File: src/rtl/mem_req_arbiter.sv
// Shares the single SPI flash read engine between the instruction-fetch (if) and load/store (ls) ports.
// Optional feature: define ARB_ROUND_ROBIN_EN to break request ties round-robin instead of ls-first.
module mem_req_arbiter #(
  parameter int TIMEOUT_CYCLES = 1024
) (
  input  logic        clk,
  input  logic        rst_n,
  input  logic        if_req,
  input  logic [23:0] if_addr,
  output logic        if_valid,
  output logic [31:0] if_data,
  output logic        if_err,
  input  logic        ls_req,
  input  logic [23:0] ls_addr,
  output logic        ls_valid,
  output logic [31:0] ls_data,
  output logic        ls_err,
  output logic        mem_start,
  output logic [23:0] mem_addr,
  input  logic        mem_done,
  input  logic [31:0] mem_data,
  output logic        busy
);

  typedef enum logic [1:0] {
    S_IDLE    = 2'd0,
    S_BUSY    = 2'd1,
    S_DONE    = 2'd2,
    S_RELEASE = 2'd3
  } state_t;

  localparam logic        GRANT_IF = 1'b0;
  localparam logic        GRANT_LS = 1'b1;
  localparam logic [15:0] CNT_LAST = 16'(TIMEOUT_CYCLES - 1);
  localparam logic [15:0] CNT_MAX  = 16'hFFFF;

  state_t      state_q, state_d;
  logic        grant_q;
  logic [15:0] cnt_q;
  logic [23:0] addr_q;
  logic [31:0] if_data_q, ls_data_q;
  logic        if_err_q, ls_err_q;
  logic        any_req, pick_ls;
  logic        grant_load, finish, finish_err;

  assign any_req = if_req || ls_req;

  // grant_q only changes on a grant, so it doubles as the last-grant register.
`ifdef ARB_ROUND_ROBIN_EN
  assign pick_ls = ls_req && (!if_req || (grant_q == GRANT_IF));
`else
  assign pick_ls = ls_req;
`endif

  always_comb begin
    state_d    = state_q;
    grant_load = 1'b0;
    finish     = 1'b0;
    finish_err = 1'b0;
    case (state_q)
      S_IDLE: begin
        if (any_req) begin
          grant_load = 1'b1;
          state_d    = S_BUSY;
        end
      end
      S_BUSY: begin
        // A completion in the same cycle as the watchdog expiry is still a good read.
        if (mem_done) begin
          finish  = 1'b1;
          state_d = S_DONE;
        end else if (cnt_q == CNT_LAST) begin
          finish     = 1'b1;
          finish_err = 1'b1;
          state_d    = S_DONE;
        end
      end
      S_DONE:    state_d = S_RELEASE;
      S_RELEASE: begin
        if (!mem_done) state_d = S_IDLE;
      end
      default:   state_d = S_IDLE;
    endcase
  end

  always_ff @(posedge clk or negedge rst_n) begin
    if (!rst_n) begin
      state_q <= S_IDLE;
    end else begin
      state_q <= state_d;
    end
  end

  always_ff @(posedge clk or negedge rst_n) begin
    if (!rst_n) begin
      grant_q <= GRANT_IF;
      cnt_q   <= '0;
      addr_q  <= '0;
    end else if (grant_load) begin
      grant_q <= pick_ls;
      cnt_q   <= '0;
      addr_q  <= pick_ls ? ls_addr : if_addr;
    end else if ((state_q == S_BUSY) && (cnt_q != CNT_MAX)) begin
      cnt_q <= cnt_q + 16'd1;
    end
  end

  // Per-port result registers hold until that port's next completion.
  always_ff @(posedge clk or negedge rst_n) begin
    if (!rst_n) begin
      if_data_q <= '0;
      if_err_q  <= 1'b0;
      ls_data_q <= '0;
      ls_err_q  <= 1'b0;
    end else if (finish) begin
      if (grant_q == GRANT_LS) begin
        ls_data_q <= finish_err ? 32'd0 : mem_data;
        ls_err_q  <= finish_err;
      end else begin
        if_data_q <= finish_err ? 32'd0 : mem_data;
        if_err_q  <= finish_err;
      end
    end
  end

  assign busy      = (state_q != S_IDLE);
  assign mem_start = (state_q == S_BUSY);
  assign mem_addr  = addr_q;
  assign if_valid  = (state_q == S_DONE) && (grant_q == GRANT_IF);
  assign ls_valid  = (state_q == S_DONE) && (grant_q == GRANT_LS);
  assign if_data   = if_data_q;
  assign if_err    = if_err_q;
  assign ls_data   = ls_data_q;
  assign ls_err    = ls_err_q;

endmodule
File: config.mk
export PLATFORM = ihp-sg13g2
export DESIGN_NAME = mem_req_arbiter
export DESIGN_NICKNAME = d
export VERILOG_FILES = /design/src/rtl/mem_req_arbiter.sv
export SDC_FILE = /design/constraint.sdc
export NUM_CORES = 1
export LEC_CHECK = 0
export ABC_CLOCK_PERIOD_IN_PS = 1200
export BUFFER_PORTS_ARGS = -buffer_cell sg13g2_buf_2
export CAP_MARGIN = 40
export CORE_ASPECT_RATIO = 1.1
export CORE_MARGIN = 20
export CORE_UTILIZATION = 45
export CTS_CLUSTER_DIAMETER = 200
export DETAILED_ROUTE_END_ITERATION = 8
export HOLD_SLACK_MARGIN = 0.05
export PLACE_DENSITY = 0.83
export SLEW_MARGIN = 20
export SYNTH_ARGS = -nofsm -noshare
export SYNTH_HDL_FRONTEND = slang
export SYNTH_SLANG_ARGS = --single-unit
File: constraint.sdc
create_clock -name clk -period 1.2 [get_ports clk]
set_input_delay 0.24 -clock clk [delete_from_list [all_inputs] [get_ports clk]]
set_output_delay 0.24 -clock clk [all_outputs]
set_load 0.005 [all_outputs]
=== Yosys cells after proc, flatten, opt, wreduce, memory -nomap -nowiden ===
Index checks and enable logic that the tools add are counted.

* Bits in registers: 109
* Input port bits: 85
* Word-level logic and storage cells: 44

* Add/subtract/negate cells: 1
* Equal/unequal tests: 8
* Muxes and demuxes: 16
* Bitwise operators: 1
* Reductions and logical operators: 10

{| class="wikitable"
|+ Operators with widths
! cell !! number
|-
| $mux W16 || 2
|-
| $mux W32 || 1
|-
| $mux W24 || 1
|-
| $add A16 B1 Y16 const B || 1
|-
| $eq A16 B10 Y1 const B || 1
|-
| $ne A16 B16 Y1 const B || 1
|-
| $mux W2 || 4
|-
| $pmux W2 S4 || 1
|-
| $mux W1 || 7
|-
| $eq A2 B2 Y1 const B || 2
|-
| $ne A2 B2 Y1 const B || 2
|-
| $reduce_and A2 Y1 || 2
|-
| $reduce_bool A2 Y1 || 2
|-
| $logic_and A1 B1 Y1 || 3
|-
| $ne A3 B1 Y1 const B || 1
|-
| $reduce_and A3 Y1 || 1
|-
| $eq A2 B1 Y1 const B || 1
|-
| $logic_not A2 Y1 || 1
|-
| $logic_or A1 B1 Y1 || 1
|-
| $not A1 Y1 || 1
|}

=== Logic depth before layout (Yosys ltp) ===
Gate-level depths: netlist of run 1.

* Word-level depth: 5
* Depth in mapped cells: 9
* Depth with buffers taken out: 5

=== Least setup slack after synthesis of run 1 ===
No wires, ideal clock.

* Path type: flip-flop to flip-flop
* Start: register cnt_q[8]
* End: register cnt_q[12]
* Data arrival time: 1025 ps
* Setup slack: 53 ps
* Stages on the path, launching flop included: 6
* Period minus slack after synthesis: 1147 ps
* Cells stage by stage: dfrbpq_1 > nand3_1 > or4_1 > buf_4 > nor4_1 > mux2_1

* Word-level cells in the longest chain between the ends: 3

{| class="wikitable"
|+ RTL lines
! item !! RTL line !! source
|-
| start: declaration || 39 || <nowiki>logic [15:0] cnt_q;</nowiki>
|-
| start signal: assignment || 104 || <nowiki>cnt_q <= cnt_q + 16'd1;</nowiki>
|-
| $add A16 B1 Y16 or $ne A16 B16 Y1 (tied branches) || 104, 103 ||
|-
| $mux W16 or $logic_and A1 B1 Y1 (tied branches) || 103 || <nowiki>end else if ((state_q == S_BUSY) && (cnt_q != CNT_MAX)) begin</nowiki>
|-
| $mux W16 or $reduce_bool A2 Y1 (tied branches) || n/a ||
|}

Parallel ways exist; a longest one is shown, timed or not. The select of a mux whose other input is x is not followed.
A chain may end at the register's enable or synchronous reset.

=== Final worst setup path of run 1 ===
* Start: register state_q[0]
* End: register ls_data_q[5], in the netlist ls_data[5]

* Word-level cells in the longest chain between the ends: 3

{| class="wikitable"
|+ RTL lines
! item !! RTL line !! source
|-
| start: declaration || 37 || <nowiki>state_t state_q, state_d;</nowiki>
|-
| start signal: assignment || 90 || <nowiki>state_q <= state_d;</nowiki>
|-
| $eq A2 B1 Y1 * || 60 || <nowiki>case (state_q)</nowiki>
|-
| $mux W1 || 60 ||
|-
| $mux W32 or $reduce_and A2 Y1 (tied branches) || n/a ||
|-
| end signal: assignment || 117 || <nowiki>ls_data_q <= finish_err ? 32'd0 : mem_data;</nowiki>
|-
| end: declaration || 41 || <nowiki>logic [31:0] if_data_q, ls_data_q;</nowiki>
|}

Every way passes the cells marked *; elsewhere a longest branch is shown, timed or not.

==> impl_metrics.tcl, run 1 <==
set metrics [dict create \
    setup_viol 0 \
    route.detailed.drc 0 \
    violations "max-fanout violations" \
    viasPerCell 5.96 \
    rows 41 \
    synth_top_cell_by_area "dfrbpq_1" \
    cts_tree "done" \
    synth_common_cells "109 x dfrbpq_1, 98 x a21oi_1, 95 x o21ai_1" \
    hold_viol 0 \
    synthCells 665 \
    endpoint_kind "flop" \
    pwr_density_cell_mw_per_mm2 1090 \
    die_h_um 200 \
    min-delay-start "ls_addr[14]" \
    dp_slack_ps 18.6 \
    status "finished, violations left" \
    drive_gt1_frac 0.267 \
    synth.avg_cell_area_sq_um 15.7 \
    p_leak_nw 667 \
    timing.slew.headroom 0.899 \
    yosysTopAreaCellShare 0.510 \
    die_area_sq_mm 0.0371 \
    crit_top_cell "buf_1" \
    first_pass_iters 5 \
    antenna_found_initial 0 \
    yosysWarnings 1 \
    clock_skew_ps 3.83 \
    grt_max_degree 17 \
    ys_ff_latch 109 \
    pin_count 179 \
    r2r_start "state_q[0]" \
    grt_first_pass_wirelength_mm 35.9 \
    cp_top_family "buffers and inverters" \
    max_cap_violations 0 \
    hold_class "input pin to flop" \
    ys_seq_area_frac 0.510 \
    final_util 0.591 \
    min_period_ps 1140 \
    ant_nets 0 \
    nWellTaps 0 \
    cp_data_arrival_time_ps 1300 \
    netlist_area_sq_mm 0.0105 \
    fillCellCount 1191 \
    layout.nets 1007 \
    crit_slowest_cell "dfrbpq_2" \
    root_buffer "buf_8" \
    die_w_um 185 \
    drt_wl_total_mm 23.7 \
    timing.setup.tns_ps 0 \
    tightestPinTransition_ps 253 \
    grt_pass1_vias 5450 \
    area_delta_synth_final_pct 26.8 \
    startpoint_type "flop" \
    wl_per_cell_um 25.7 \
    finalWeightedCongestion 0.593 \
    period_share 0.947 \
    worst-path-buf-inv 3 \
    overflow 0 \
    slew_viol_final 0 \
    core_area_sq_mm 0.0225 \
    clk_latency_ps 290 \
    path_max_fanout 8 \
    insertedDiodeCount 0 \
    via_count 5499 \
    max_freq_ghz 0.880 \
    grt.total_usage 0.0841 \
    ys.flop_type "dfrbpq_1" \
    placed_area_sq_mm 0.0124 \
    postLayoutCellArea_sq_mm 0.0133 \
    syn_nets 750 \
    cts.sinks 109 \
    ys_types 29 \
    regToRegSetupSlack_ps 60 \
    cts_buffer_depth 2 \
    irDropWorstVdd_mv 10.9 \
    dp_hpwl_mm 19.0 \
    cts-htree-levels 4 \
    max_stage_delay_ps 220 \
    crit_required_ps 1360 \
    start_util 0.466 \
    drv_fanout 1 \
    layout_setup_ws_ps 63.9 \
    synth.most_common_cell "dfrbpq_1" \
    postCtsHoldBufs 0 \
    crit_type "flop to flop" \
    worstPathCellList "buf_1 > nand3b_1 > buf_2 > buf_1 > nor2_1 > a21oi_1 > o21ai_1" \
    drtIter0Drc 262 \
    ys_top_cells_by_area "dfrbpq_1 51%, a21oi_1 8.5%, o21ai_1 8.2%" \
    cts.clk_slew.worst_paths_ps 30 \
    port_buffers 178 \
    startpoint "state_q[0]" \
    numCtsBuffers 17 \
]
-- flip-flops by register name (all words and copies together) (netlist names) --
register	cells
cnt_q	16
if_err	1
ls_data	32
mem_addr	24
grant_q	1
if_data	32
state_q	2
ls_err	1
-- cells in the final DEF (no fill, tap or decap), drive strengths merged --
master  Yosys  layout
nand2b     68      68
nand3b      3       3
and4        1       1
nor2b      28      28
inv        12      15
a21oi      98      98
nand2      64      64
nor4        9       9
and2        6       6
mux2        7       7
a221oi      2       2
nor2       48      48
nor3       39      39
nand4       2       2
a21o        1       1
o21ai      95      95
or2         1       1
buf        59     314
a22oi       2       2
or3         2       2
nand3       7       7
or4         2       2
dfrbpq    109     109
-- timing repair --
item,CTS,global route
resized for setup,2,18
cloned,0,0
pin swaps,0,3
setup buffers,1,1
endpoints found under the setup margin,4,67
-- layer usage --
metal | share of wire | wire length, um | vias to the layer above | global-route usage
Metal5 | 0 | 0 | - | 0
Metal1 | - | - | 2859 | -
Metal3 | 0.46 | 10900 | 126 | 0.138
Metal2 | 0.50 | 11900 | 2514 | 0.205
Metal4 | 0.033 | 791 | 0 | 0.000731
-- worst paths after layout --
path                                endpoint  cells past startpoint
worst max register to register    ls_data[5]                      7
min in group asynchronous        if_data[15]                      1
max in group asynchronous        ls_data[22]                      3
worst min register to register  mem_addr[21]                      2
worst max-delay path              ls_data[5]                      7
worst min-delay path            mem_addr[14]                      3
-- layout make-up --
type	instances	area, sq um	share of cell area
clock buffers	17	749	0.0565
flip-flops and latches	109	5340	0.403
clock inverters	3	16.3	0.00123
multi-input cells	485	4410	0.332
inverters	12	65.3	0.00492
repair buffers	297	2690	0.203
-- report_power, final --
group,internal (W),switching [W]
Combinational,0.00186,0.00215
Clock,0.00200,0.00101
Sequential,0.00672,0.000663
Total,0.0106,0.00382
-- per-stage QoR --
step                hold WS, ps  cells  total power [W]
floorplan                   265    665          0.00931
global placement            271    902           0.0112
detailed placement          276    902           0.0114
CTS                         144    922           0.0145
global route                141    923           0.0152
finish                      165    923           0.0144
-- kinds of logic (layout without fill, tap and decap cells) --
logic type / Yosys count / in the layout / share of synthesized area
buffers and inverters: 71 / 329 / 0.0742
DFF: 109 / 109 / 0.510
AOI/OAI and AO/OA: 198 / 198 / 0.173
and+or+nand+nor: 280 / 280 / 0.230
muxes: 7 / 7 / 0.0121
-- tightest hold or removal path: stages --
cell	delay [ps]
buf_2	60
a21oi_1	80
o21ai_1	50
(Power assumes the default switching activity.)
==> run 2: changes to the inputs <==
--- a/config.mk
+++ b/config.mk
@@ -6,7 +6,7 @@
 export NUM_CORES = 1
 export LEC_CHECK = 0
 export ABC_CLOCK_PERIOD_IN_PS = 1200
-export BUFFER_PORTS_ARGS = -buffer_cell sg13g2_buf_2
+export BUFFER_PORTS_ARGS = -buffer_cell sg13g2_buf_4
 export CAP_MARGIN = 40
 export CORE_ASPECT_RATIO = 1.1
 export CORE_MARGIN = 20
==> constraint.sdc (replaced) <==
create_clock -name clk -period 1.2 [get_ports clk]
set_input_delay 0.24 -clock clk [delete_from_list [all_inputs] [get_ports clk]]
set_output_delay 0.24 -clock clk [all_outputs]
set_load 0.01 [all_outputs]
==> run 2 against run 1 <==
  * The flow still finishes with violations (max-fanout violations)
  * Clock skew grew 1.7 ps
  * Cell count grew 2.1%
  * Clock power is essentially flat
  * Largest cell class unchanged
  * Highest routed layer unchanged
  * Sequential cell count is the same
  * Global-route usage grew 0.52 points
  * Sequential share of layout area shrank 3.2 points
  * Via count grew 1.7%
  * Wire length grew 5.4%
  * Critical path depth is the same
  * Critical path type unchanged
  * Combinational power grew 24%
  * Sequential power grew 0.7%
==> impl_metrics.tcl, run 2 (synthesis results as in run 1) <==
set metrics [dict create \
    cts.clk_slew.worst_paths_ps 30 \
    timing.slew.headroom 0.903 \
    path_max_fanout 8 \
    dp_hpwl_mm 20.0 \
    route.metal3.wl_mm 11.0 \
    grt_first_pass_wirelength_mm 37.7 \
    layout_setup_ws_ps 27.0 \
    p_leak_nw 621 \
    wl_per_cell_um 26.5 \
    pwr_density_cell_mw_per_mm2 1070 \
    max_freq_ghz 0.853 \
    cts_tree "done" \
    antenna_found_initial 0 \
    die_w_um 185 \
    postCtsHoldBufs 0 \
    setup_viol 0 \
    via_count 5591 \
    viasPerCell 5.94 \
    p_sw_frac 0.272 \
    drt_wl_total_mm 25.0 \
    pin_count 179 \
    area_delta_synth_final_pct 37.7 \
    internal-power_w 0.0112 \
    tightestPinTransition_ps 243 \
    final_cell_mix "192 x buf_4, 106 x dfrbpq_1, 99 x buf_1" \
    drv_fanout 1 \
    slew_viol_final 0 \
    final_util 0.642 \
    rows 41 \
    drtIter0Drc 273 \
    grt.total_usage 0.0893 \
    route.detailed.drc 0 \
    r2r_start "cnt_q[3]" \
    root_buffer "buf_8" \
    clock_skew_ps 5.51 \
    layout.nets 1026 \
    cts-htree-levels 4 \
    crit_type "flop to flop" \
    numCtsBuffers 17 \
    min_period_ps 1170 \
    violations "max-fanout violations" \
    postLayoutCellArea_sq_mm 0.0144 \
    crit_required_ps 1380 \
    cp_data_arrival_time_ps 1350 \
    port_buffers 178 \
    placed_area_sq_mm 0.0134 \
    power_frac_clock 0.195 \
    irDropWorstVdd_mv 18.1 \
    switching_power_w 0.00420 \
    grt_max_degree 17 \
    grt_pass1_vias 5571 \
    status "finished, violations left" \
    layout_commonest_cell "buf_4" \
    period_share 0.977 \
    min-delay-start "ls_addr[0]" \
    dp_slack_ps 16.9 \
    overflow 0 \
    wl_metal2_mm 12.9 \
    startpoint_type "flop" \
    ant_nets 0 \
    core_area_sq_mm 0.0225 \
    insertedDiodeCount 0 \
    p_comb_frac 0.323 \
    hold_viol 0 \
    start_util 0.466 \
    die_h_um 200 \
    cts.sinks 109 \
    startpoint "cnt_q[3]" \
    cts_buffer_depth 2 \
    max_cap_violations 0 \
    clk_latency_ps 300 \
    finalWeightedCongestion 0.595 \
    die_area_sq_mm 0.0371 \
    nWellTaps 0 \
    drive_gt1_frac 0.264 \
    p_seq_frac 0.482 \
    hold_class "input pin to flop" \
    wl_metal4_mm 1.03 \
    endpoint_kind "flop" \
    first_pass_iters 5 \
]
-- run 2: per-layer routing --
layer / vias to the layer above / track usage / part of all wire
Metal1: 2906 / - / -
Metal2: 2525 / 0.221 / 0.52
Metal3: 160 / 0.141 / 0.44
Metal4: 0 / 0.00451 / 0.041
Metal5: - / 0 / 0
-- run 2: layout make-up --
cell class / count / area, sq um
multi-input combinational: 485 / 4420
clock buffer: 17 / 749
timing repair buffer: 316 / 3820
inverter: 12 / 65.3
sequential: 109 / 5350
fill: 1115 / 8050
clock inverter: 3 / 16.3
-- run 2: repair_timing --
action / 4_1_cts / 5_1_grt
setup endpoints to repair: 3 / 68
pin swaps: 0 / 6
gates resized for setup: 7 / 31
setup buffers: 1 / 9
-- run 2: metrics by stage --
stage / hold slack [ps] / setup TNS (ps) / total power [W] / std cells
after floorplan: 265 / 0 / 0.00955 / 665
after global placement: 275 / 0 / 0.0121 / 911
after detailed placement: 279 / 0 / 0.0123 / 912
after CTS: 143 / 0 / 0.0154 / 933
after global routing: 144 / -71.4 / 0.0162 / 942
final: 160 / 0 / 0.0154 / 942
-- run 2: worst paths after layout --
kind | end | slack [ps] | depth (start not counted)
max in group asynchronous | state_q[0] | 490 | 5
min in group asynchronous | mem_addr[7] | 280 | 2
worst max-delay path | ls_data[18] | 30 | 7
worst min-delay path | mem_addr[0] | 160 | 3
worst min register to register | mem_addr[3] | 280 | 2
worst max register to register | ls_data[18] | 30 | 7
-- run 2: worst max-delay path, stage by stage, from the launching register on --
cell      delay, ps
dfrbpq_2        200
nand3_1         100
or4_1           270
nor2_2          110
buf_1           100
buf_2           120
buf_8           100
o21ai_1          60
-- run 2: power by group through the flow --
stage / logic (W) / clock network, W / registers, W
final: 0.00498 / 0.00301 / 0.00744
after global routing: 0.00544 / 0.00317 / 0.00757
after CTS: 0.00491 / 0.00305 / 0.00744
after detailed placement: 0.00486 / 0 / 0.00746
after global placement: 0.00473 / 0 / 0.00741
after floorplan: 0.00206 / 0 / 0.00749
